## config.mk

```make
export PLATFORM = ihp-sg13g2
export DESIGN_NAME = prio_arbiter
export DESIGN_NICKNAME = d
export VERILOG_FILES = /design/src/rtl/prio_arbiter.sv
export SDC_FILE = /design/constraint.sdc
export NUM_CORES = 1
export LEC_CHECK = 0
export BUFFER_PORTS_ARGS = -buffer_cell sg13g2_buf_4
export CORE_AREA = 20 20 83 86
export CTS_CLUSTER_DIAMETER = 200
export DETAILED_ROUTE_END_ITERATION = 8
export DIE_AREA = 0 0 103 106
export HOLD_SLACK_MARGIN = 0.12
export PLACE_DENSITY = 0.72
export SETUP_SLACK_MARGIN = 0.3
export SLEW_MARGIN = 20
export SYNTH_ARGS = -nofsm -noshare
export SYNTH_HDL_FRONTEND = slang
export SYNTH_SLANG_ARGS = --single-unit
```

## constraint.sdc

```tcl
create_clock -name clk -period 4.14 [get_ports clk]
set_input_delay 0.621 -clock clk [delete_from_list [all_inputs] [get_ports clk]]
set_output_delay 0.621 -clock clk [all_outputs]
set_load 0.005 [all_outputs]
```

## src/rtl/prio_arbiter.sv

```systemverilog
// Registered N-way request arbiter (fixed-low, fixed-high or round-robin) with a held grant and valid/ready accept.
// Optional grant counter output gnt_count enabled by defining PRIO_ARB_GRANT_CNT_EN.
module prio_arbiter #(
    parameter int NUM_REQ   = 8,
    parameter int PRIO_MODE = 2,
    parameter int IDX_W     = $clog2(NUM_REQ)
) (
    input  logic               clk,
    input  logic               rst,
    input  logic [NUM_REQ-1:0] req,
    output logic               gnt_valid,
    output logic [NUM_REQ-1:0] gnt_onehot,
    output logic [IDX_W-1:0]   gnt_idx,
    input  logic               gnt_ready
`ifdef PRIO_ARB_GRANT_CNT_EN
    ,
    output logic [31:0]        gnt_count
`endif
);

    generate
        if (NUM_REQ < 2) begin : g_bad_num_req
            $error("prio_arbiter: NUM_REQ must be at least 2");
        end
    endgenerate

    typedef enum logic {IDLE, GRANT} state_t;

    state_t               state, state_nxt;
    logic [IDX_W-1:0]     ptr, ptr_nxt;
    logic [IDX_W-1:0]     win_idx, win_hi, win_lo;
    logic                 hi_found;
    logic                 accept;
    logic [IDX_W-1:0]     idx_nxt;
    logic [NUM_REQ-1:0]   onehot_nxt;

    // Successor with explicit wrap so a non-power-of-two pointer never reaches NUM_REQ.
    function automatic logic [IDX_W-1:0] succ(input logic [IDX_W-1:0] idx);
        if (idx == IDX_W'(NUM_REQ - 1)) begin
            return '0;
        end
        return idx + IDX_W'(1);
    endfunction

    always_comb begin
        accept  = (state == GRANT) && gnt_ready;
        ptr_nxt = ptr;
        if (accept && (PRIO_MODE == 2)) begin
            ptr_nxt = succ(gnt_idx);
        end

        // Fixed-low is round-robin with the pointer pinned at 0; fixed-high scans the other way.
        win_idx  = '0;
        win_hi   = '0;
        win_lo   = '0;
        hi_found = 1'b0;
        if (PRIO_MODE == 1) begin
            for (int i = 0; i < NUM_REQ; i++) begin
                if (req[i]) win_idx = IDX_W'(i);
            end
        end else begin
            for (int i = NUM_REQ - 1; i >= 0; i--) begin
                if (req[i]) begin
                    win_lo = IDX_W'(i);
                    if (i >= int'(ptr_nxt)) begin
                        win_hi   = IDX_W'(i);
                        hi_found = 1'b1;
                    end
                end
            end
            win_idx = hi_found ? win_hi : win_lo;
        end

        state_nxt  = state;
        idx_nxt    = gnt_idx;
        onehot_nxt = gnt_onehot;
        case (state)
            IDLE: begin
                if (|req) begin
                    state_nxt  = GRANT;
                    idx_nxt    = win_idx;
                    onehot_nxt = NUM_REQ'(1) << win_idx;
                end
            end
            GRANT: begin
                if (gnt_ready) begin
                    if (|req) begin
                        idx_nxt    = win_idx;
                        onehot_nxt = NUM_REQ'(1) << win_idx;
                    end else begin
                        state_nxt  = IDLE;
                        onehot_nxt = '0;
                    end
                end
            end
            default: state_nxt = IDLE;
        endcase
    end

    always_ff @(posedge clk) begin
        if (rst) begin
            state      <= IDLE;
            ptr        <= '0;
            gnt_idx    <= '0;
            gnt_onehot <= '0;
        end else begin
            state      <= state_nxt;
            ptr        <= ptr_nxt;
            gnt_idx    <= idx_nxt;
            gnt_onehot <= onehot_nxt;
        end
    end

    assign gnt_valid = (state == GRANT);

`ifdef PRIO_ARB_GRANT_CNT_EN
    always_ff @(posedge clk) begin
        if (rst) begin
            gnt_count <= '0;
        end else if (accept) begin
            gnt_count <= gnt_count + 32'd1;
        end
    end
`endif

endmodule
```

==> run_results.csv, run 1 <==
group,metric,value,unit
floorplanning,fp.dieW,103,µm
placement,place_area,0.002255,mm²
grt,grt_pass1_wl,6444,µm
placement,place_hpwl,3233,µm
placement,port_buffers,22,
critical_path,crit_slowest_cell,"a221oi_1",
cts,clockBufferDepth,2,
sta,slew_violations,0,
layout,final_cell_mix,"22 x buf_4, 18 x o21ai_1, 17 x nand2_1, 15 x dfrbpq_1, 15 x tiehi",
sta,setup_tns,0,ns
sta,drv_fanout,0,
sta,slew_headroom,82.94,%
placement,gp_congestion,0.5096,
sta,hold_slack,0.2947,ns
layout,syn_to_final_growth,23.88,%
routing,drt_iter0_markers,113,
sta,finalSetupViolCount,0,
cts,numCtsBuffers,5,
placement,place_inst,170,
sta,period_minus_slack,1.983,ns
logic_synthesis,ys.flop_type,"dfrbpq_1",
critical_path,regToRegSetupSlack,2.32,ns
routing,ant_nets,0,
cts,clk_latency,0.19,ns
floorplanning,die_h,106,µm
logic_synthesis,ys_seq_area_share,39.47,%
logic_synthesis,ys_top_cells_by_area,"dfrbpq_1 39%, o21ai_1 8.8%, a21oi_1 6.8%, nand2_1 6.6%, nor2_1 4.3%",
grt,overflow,0,
power,p_leak,102.7,nW
critical_path,worst-path-buf-inv,3,
critical_path,critPathMaxFanout,7,
critical_path,slowest_delay,0.38,ns
critical_path,cp_common_cell,"o21ai_1",
critical_path,critPathCaptureType,"flop",
layout,diodes,0,
routing,vias_per_cell,5.830,
sta,rsz0062_at_grt,"no",
layout,drive_above_1_share,16.48,%
sta,fmax,504.3,MHz
floorplanning,start_util,49.33,%
grt,grt_pass1_vias,1043,
logic_synthesis,synth_warnings,1,
cts,cts_tree,"done",
logic_synthesis,avgSynthCellArea,13.79,µm²
status,status,"completed",
layout,nets,188,
min_path,hp-class,"flop to flop",
cts,ctsHoldBuffers,0,
logic_synthesis,synth.cell_area,0.001862,mm²
cts,cts-root-buf,"buf_2",
critical_path,crit_path_start_kind,"primary input",
floorplanning,die-area,0.01092,mm²
layout,stdcell_count,176,
cts,postCtsResizedCells,0,
critical_path,crit_arrival,2.04,ns
power,p_per_area,146.2,mW/mm²
critical_path,crit_chain,"buf_4, nand2_2, buf_1, o21ai_1, o21ai_1, a21o_1, a221oi_1, inv_2, o21ai_1",
power,total_power,337.2,µW
logic_synthesis,yosys.area.top_type,"dfrbpq_1",
critical_path,worst-setup-path-type,"primary input to flop",
cts,cts_setup_buffers,0,
routing,drt-pass1-iter-count,4,
floorplanning,rows,16,
floorplanning,core_region_area,0.003774,mm²
logic_synthesis,yosysUniqueCellTypes,28,
grt,grt.total_usage,5.443,%
routing,drc_errors,0,
cts,clk_pin_slew,0.05,ns
critical_path,critPathTopFamily,"compound AO/OA/AOI/OAI gates",
logic_synthesis,synth_seq_cells,15,
logic_synthesis,yosysTopAreaCellShare,39.47,%
logic_synthesis,synthCells,135,
critical_path,cp.required,4.20,ns
sta,hold_viol,0,
sta,finalCritPeriodShare,47.89,%
run,maxCapViolations,0,
cts,cts.sink_count,15,
routing,drt-total-wl,3871,µm
grt,grt_antenna_before_repair,0,
cts,htree_levels,2,
floorplanning,ioPinCount,23,
layout,n_fill_cell,212,
grt,grt_max_degree,9,
layout,final_common_cell,"buf_4",
sta,skew,0.007020,ns
sta,tightest_slew,0.4277,ns
power,irDropWorstVdd,1138,µV
floorplanning,nWellTaps,0,
routing,route.vias.total,1026,
routing,wire_per_inst,21.99,µm
layout,fin_area,0.002306,mm²
==> worst paths after layout <==
kind	endpoint	startpoint	depth (start not counted)
max	gnt_onehot[6]$_SDFFE_PP0P_	gnt_ready	9
min	gnt_onehot[1]$_SDFFE_PP0P_	gnt_onehot[1]$_SDFFE_PP0P_	2
max reg2reg	gnt_onehot[6]$_SDFFE_PP0P_	gnt_idx[0]$_SDFFE_PP0P_	8
min reg2reg	gnt_onehot[1]$_SDFFE_PP0P_	gnt_onehot[1]$_SDFFE_PP0P_	2
==> final cells by class <==
class                      instances  area (µm²)  share of cell area [%]
clock buffer                       5       45.36                   1.967
clock inverter                     1       5.443                  0.2360
inverter                           6       34.47                   1.495
multi-input combinational        109        1036                   44.93
sequential                        15       734.8                   31.86
tie                               15       108.9                   4.721
timing repair buffer              25       341.1                   14.79
==> logic make-up after synthesis <==
family	after synthesis	share of synthesized area [%]
AND/OR/NAND/NOR	63	29.44
AO/OA/AOI/OAI	42	22.71
XOR/XNOR	2	1.559
other	1	0.3899
buffers and inverters	10	4.484
flip-flops	15	39.47
multiplexers	2	1.949
==> worst register-to-register path, stage by stage (launching register included) <==
cell	delay (ns)
dfrbpq_1	0.21
buf_1	0.17
xor2_1	0.21
o21ai_1	0.16
a221oi_1	0.23
o21ai_1	0.11
a221oi_1	0.37
inv_2	0.12
o21ai_1	0.11
==> cells in the mapped netlist (4+ instances only) <==
library cell	count
nand3_1	4
nor2_1	11
o21ai_1	18
nor2b_1	4
nand2b_1	6
inv_1	5
and2_1	7
a21oi_1	14
a21o_1	5
dfrbpq_1	15
a221oi_1	4
nand2_1	17
==> routing by layer <==
| layer | track usage, % | wire length, µm |
|---|---|---|
| Metal4 | 0 | 77 |
| Metal5 | 0 | 0 |
| Metal2 | 14.62 | 2082 |
| Metal3 | 8.130 | 1712 |
==> flip-flops by register name, indices dropped and copies added, names as in the netlist <==
name	cells
gnt_onehot	8
gnt_idx	3
ptr	3
gnt_valid	1
==> per-stage QoR <==
| stage | worst slack (ns) | utilization (%) |
|---|---|---|
| final | 2.157 | 61.11 |
| after global routing | 2.031 | 61.11 |
| after CTS | 2.168 | 61.11 |
| after detailed placement | 1.974 | 59.76 |
| after global placement | 2.103 | 59.76 |
| after floorplan | 2.400 | - |
==> where the power goes <==
part	total (mW)	internal, mW	switching, mW
clock network	0.0582	0.0246	0.0336
registers	0.214	0.208	0.00595
logic	0.0648	0.0302	0.0346
total	0.337	0.263	0.0741
Power figures use the tool's default switching activity.
==> run 2, diff against run 1 <==
--- a/config.mk
+++ b/config.mk
@@ -11,7 +11,7 @@
 export DETAILED_ROUTE_END_ITERATION = 8
 export DIE_AREA = 0 0 103 106
 export HOLD_SLACK_MARGIN = 0.12
-export PLACE_DENSITY = 0.72
+export PLACE_DENSITY = 0.75
 export SETUP_SLACK_MARGIN = 0.3
 export SLEW_MARGIN = 20
 export SYNTH_ARGS = -nofsm -noshare
==> constraint.sdc (replaced) <==
create_clock -name clk -period 1.8 [get_ports clk]
set_input_delay 0.27 -clock clk [delete_from_list [all_inputs] [get_ports clk]]
set_output_delay 0.27 -clock clk [all_outputs]
set_load 0.005 [all_outputs]
==> run_results.csv, run 2 (synthesis gave the netlist of run 1 again) <==
group,metric,value,unit
routing,metal4_length,326,µm
layout,fin_area,0.002451,mm²
floorplanning,core_region_area,0.003774,mm²
placement,gp_congestion,0.5102,
critical_path,crit_chain,"buf_1, nand2_1, xor2_1, a21o_2, a221oi_1, a221oi_1, buf_2, buf_1, o21ai_1",
sta,slew_headroom,92.44,%
layout,n_fill_cell,215,
layout,drive_above_1_share,20.42,%
critical_path,crit_path_start_kind,"flop",
sta,setup_tns,0,ns
placement,place_hpwl,3208,µm
cts,clockBufferDepth,2,
placement,place_inst,171,
layout,stdcell_count,191,
min_path,hp-class,"primary input to flop",
sta,slew_violations,0,
critical_path,startpoint,"gnt_idx[1]$_SDFFE_PP0P_",
floorplanning,rows,16,
routing,wire_per_inst,21.75,µm
grt,grt.total_usage,5.606,%
floorplanning,nWellTaps,0,
sta,rsz0062_at_grt,"yes",
critical_path,rr_startpoint,"gnt_idx[1]$_SDFFE_PP0P_",
cts,htree_levels,2,
run,maxCapViolations,0,
power,total_power,808.7,µW
critical_path,regToRegSetupSlack,0.37,ns
routing,drt-total-wl,4154,µm
floorplanning,ioPinCount,23,
cts,clk_pin_slew,0.06,ns
critical_path,critPathCaptureType,"flop",
routing,drc_errors,0,
layout,largest_registers,"gnt_onehot (8), gnt_idx (3), ptr (3)",
critical_path,cp.required,1.85,ns
cts,numCtsBuffers,5,
grt,grt_antenna_before_repair,0,
routing,drt_iter0_markers,115,
status,status,"completed",
routing,metal3_length,1811,µm
sta,tightest_slew,0.1895,ns
critical_path,slowest_delay,0.21,ns
placement,place_area,0.002263,mm²
sta,fmax,696.9,MHz
power,p_leak,93.80,nW
critical_path,rr_endpoint,"gnt_onehot[7]$_SDFFE_PP0P_",
floorplanning,die-area,0.01092,mm²
layout,diodes,0,
grt,grt_pass1_vias,1109,
sta,skew,0.01172,ns
critical_path,crit_end,"gnt_onehot[7]$_SDFFE_PP0P_",
cts,cts.sink_count,15,
layout,final_cell_mix,"22 x buf_4, 18 x o21ai_1, 17 x nand2_1, 15 x tiehi",
routing,route.vias.total,1135,
floorplanning,start_util,49.33,%
grt,overflow,0,
sta,hold_viol,0,
routing,drt-pass1-iter-count,4,
layout,syn_to_final_growth,31.68,%
cts,clk_latency,0.20,ns
layout,final_common_cell,"buf_4",
cts,ctsHoldBuffers,0,
critical_path,crit_arrival,1.49,ns
sta,finalSetupViolCount,0,
routing,ant_nets,0,
layout,nets,203,
cts,cts_tree,"done",
floorplanning,fp.dieW,103,µm
power,irDropWorstVdd,2174,µV
routing,metal2Wirelength,2015,µm
layout,largest_reg_flops,8,
sta,drv_fanout,0,
sta,period_minus_slack,1.435,ns
floorplanning,die_h,106,µm
critical_path,critPathMaxFanout,4,
power,p_per_area,329.9,mW/mm²
critical_path,crit_slowest_cell,"dfrbpq_2",
cts,cts-root-buf,"buf_2",
routing,vias_per_cell,5.942,
layout,max_flop_register,"gnt_onehot",
sta,finalCritPeriodShare,79.72,%
placement,port_buffers,22,
critical_path,worst-setup-path-type,"flop to flop",
grt,grt_max_degree,9,
critical_path,r2r_cells,9,
grt,grt_pass1_wl,6530,µm
## run 2: cell count changes in the layout (fill, tap and decap cells not counted), sizes merged
cell / before / now
buf: 30 / 45
## run 2: how the worst min path moves through the flow
stage                               startpoint                          to  slack [ns]  depth (start not counted)
floorplan           gnt_onehot[0]$_SDFFE_PP0P_  gnt_onehot[0]$_SDFFE_PP0P_        0.27                          2
global placement    gnt_onehot[4]$_SDFFE_PP0P_  gnt_onehot[4]$_SDFFE_PP0P_        0.28                          2
detailed placement  gnt_onehot[3]$_SDFFE_PP0P_  gnt_onehot[3]$_SDFFE_PP0P_        0.28                          2
CTS                                        rst           ptr[1]$_SDFF_PP0_        0.23                          2
global route                               rst           ptr[1]$_SDFF_PP0_        0.22                          2
finish                                     rst           ptr[1]$_SDFF_PP0_        0.23                          2
## run 2: report_power, final
group	internal, mW	switching [mW]
Sequential	0.480	0.0133
Clock	0.0565	0.0805
Combinational	0.0895	0.0882
## run 2: stage by stage
step	hold WS, ns	utilization (%)	worst slack [ns]
finish	0.2273	64.95	0.3651
CTS	0.2309	62.26	0.3067
detailed placement	0.2832	59.95	0.1776
floorplan	0.2697	-	0.3726
global placement	0.2771	59.95	0.2504
global route	0.2162	64.95	0.2661
## run 2: worst max-delay path, delay by kind of cell (launching register included)
family	cells	cell delay, ns
AOI/OAI and AO/OA	4	0.56
buffers and inverters	3	0.31
xor gates and xnor gates	1	0.13
DFF	1	0.21
and+or+nand+nor	1	0.10
## run 2: final cells by class
type                       instances  area (µm²)  area share, %
sequential                        15       740.3          30.20
clock buffer                       5       45.36          1.850
tie                               15       108.9          4.441
timing repair buffer              40       473.6          19.32
multi-input combinational        109        1043          42.56
inverter                           6       34.47          1.406
clock inverter                     1       5.443         0.2221
## run 2: metal layers
metal,vias up,part of all wire (%),global-route usage [%]
Metal4,0,7.8,0.5517
Metal5,-,0,0
Metal1,579,-,-
Metal3,47,44,8.328
Metal2,509,49,14.57
## run 2: what timing repair did
item                                    CTS  global route
gates resized for setup                   4             5
hold endpoints to repair                  0             0
setup buffers                             3            11
endpoints found under the setup margin    7             9
pin swaps                                 2            11
==> run 3, diff against run 2 <==
--- a/config.mk
+++ b/config.mk
@@ -11,7 +11,7 @@
 export DETAILED_ROUTE_END_ITERATION = 8
 export DIE_AREA = 0 0 103 106
 export HOLD_SLACK_MARGIN = 0.12
-export PLACE_DENSITY = 0.75
+export PLACE_DENSITY = 0.72
 export SETUP_SLACK_MARGIN = 0.3
 export SLEW_MARGIN = 20
 export SYNTH_ARGS = -nofsm -noshare
==> constraint.sdc (replaced) <==
create_clock -name clk -period 1.4 [get_ports clk]
set_input_delay 0.21 -clock clk [delete_from_list [all_inputs] [get_ports clk]]
set_output_delay 0.21 -clock clk [all_outputs]
set_load 0.005 [all_outputs]
==> run_results.csv, run 3 (synthesis gave the netlist of run 1 again) <==
group,metric,value,unit
min_path,hp-class,"primary input to flop",
routing,wire_per_inst,20.08,µm
routing,vias_per_cell,5.571,
critical_path,worst-setup-path-type,"flop to flop",
cts,cts.sink_count,15,
cts,clk_pin_slew,0.05,ns
sta,tightest_slew,0.1957,ns
critical_path,regToRegSetupSlack,0.001,ns
layout,fin_area,0.002587,mm²
critical_path,crit_arrival,1.46,ns
cts,clockBufferDepth,2,
floorplanning,die-area,0.01092,mm²
status,status,"completed",
grt,grt_antenna_before_repair,0,
layout,stdcell_count,205,
placement,gp_congestion,0.4862,
sta,slew_headroom,92.19,%
critical_path,crit_path_start_kind,"flop",
power,total_power,1.073,mW
min_path,min_path_cells,2,
placement,pre_cts_slack,-0.08170,ns
cts,cts_tree,"done",
sta,drv_fanout,0,
grt,grt_max_degree,9,
placement,place_hpwl,3098,µm
layout,syn_to_final_growth,38.99,%
power,irDropWorstVdd,3461,µV
placement,place_area,0.002335,mm²
critical_path,critPathMaxFanout,5,
layout,seqCellArea,740.3,µm²
sta,slew_violations,0,
floorplanning,nWellTaps,0,
floorplanning,start_util,49.33,%
layout,n_fill_cell,212,
layout,drive_above_1_share,23.90,%
sta,layout_setup_ws,0.001409,ns
grt,grt.total_usage,5.703,%
routing,drc_errors,0,
sta,finalCritPeriodShare,99.90,%
floorplanning,rows,16,
routing,drt_iter0_markers,48,
placement,place_inst,180,
floorplanning,core_region_area,0.003774,mm²
cts,clk_latency,0.20,ns
grt,overflow,0,
routing,drt-total-wl,4116,µm
run,maxCapViolations,0,
routing,metal4_length,80,µm
layout,diodes,0,
layout,largest_reg_flops,8,
layout,max_flop_register,"gnt_onehot",
grt,grt_pass1_vias,1198,
floorplanning,die_h,106,µm
power,p_per_area,414.6,mW/mm²
cts,htree_levels,2,
routing,ant_nets,0,
floorplanning,ioPinCount,23,
routing,metal3_length,1712,µm
cts,cts-root-buf,"buf_2",
layout,largest_registers,"gnt_onehot (8), gnt_idx (3), ptr (3)",
layout,nets,215,
sta,period_minus_slack,1.399,ns
routing,route.vias.total,1142,
layout,utilization,68.56,%
sta,rsz0062_at_grt,"yes",
critical_path,critPathCaptureType,"flop",
cts,ctsHoldBuffers,0,
cts,numCtsBuffers,5,
critical_path,r2r_cells,9,
power,p_leak,85.04,nW
floorplanning,fp.dieW,103,µm
sta,fmax,715.0,MHz
layout,final_common_cell,"buf_4",
layout,multi_input_area,0.001070,mm²
grt,grt_pass1_wl,6703,µm
sta,hold_viol,0,
critical_path,cp.required,1.46,ns
placement,port_buffers,22,
routing,metal2Wirelength,2323,µm
layout,final_cell_mix,"24 x buf_4, 23 x buf_1, 18 x o21ai_1, 17 x nand2_1, 15 x tiehi",
sta,skew,0.007246,ns
sta,setup_tns,0,ns
routing,drt-pass1-iter-count,4,
sta,finalSetupViolCount,0,
sta,hold_slack,0.1715,ns
## run 3: layout make-up
| class | instances | share of cell area, % |
|---|---|---|
| multi-input combinational | 109 | 41.37 |
| sequential | 15 | 28.61 |
| timing repair buffer | 52 | 21.81 |
| tie | 15 | 4.208 |
| clock buffer | 7 | 2.314 |
| inverter | 6 | 1.473 |
| clock inverter | 1 | 0.2104 |
## run 3: worst max-delay path, cell delays in order, from the launching register on
cell and delay (ns):
dfrbpq_2 0.21, buf_1 0.09, a21o_1 0.11, o21ai_1 0.10, a221oi_1 0.24, o21ai_1 0.10
a221oi_1 0.14, buf_2 0.14, inv_4 0.04, o21ai_1 0.09
## run 3: final timing paths
path,from,end
worst max-delay path,gnt_valid$_SDFF_PP0_,gnt_onehot[6]$_SDFFE_PP0P_
worst min-delay path,rst,gnt_valid$_SDFF_PP0_
worst max register to register,gnt_valid$_SDFF_PP0_,gnt_onehot[6]$_SDFFE_PP0P_
worst min register to register,gnt_onehot[2]$_SDFFE_PP0P_,gnt_onehot[2]$_SDFFE_PP0P_
## run 3: repair_timing
| action | 4_1_cts | 5_1_grt |
|---|---|---|
| setup endpoints to repair | 11 | 11 |
| pin swaps | 8 | 14 |
| gates resized for setup | 9 | 8 |
| setup buffers | 10 | 7 |
| cloned | 0 | 0 |
## run 3: where the power goes
part | internal, mW | switching (mW)
logic | 0.125 | 0.123
clock network | 0.0885 | 0.103
registers | 0.618 | 0.0153
## run 3: routing by layer
| layer | GRT usage, % | vias up | part of all wire, % |
|---|---|---|---|
| Metal3 | 8.361 | 16 | 42 |
| Metal4 | 0.1379 | 0 | 1.9 |
| Metal2 | 15.40 | 519 | 56 |
| Metal1 | - | 607 | - |
| Metal5 | 0 | - | 0 |
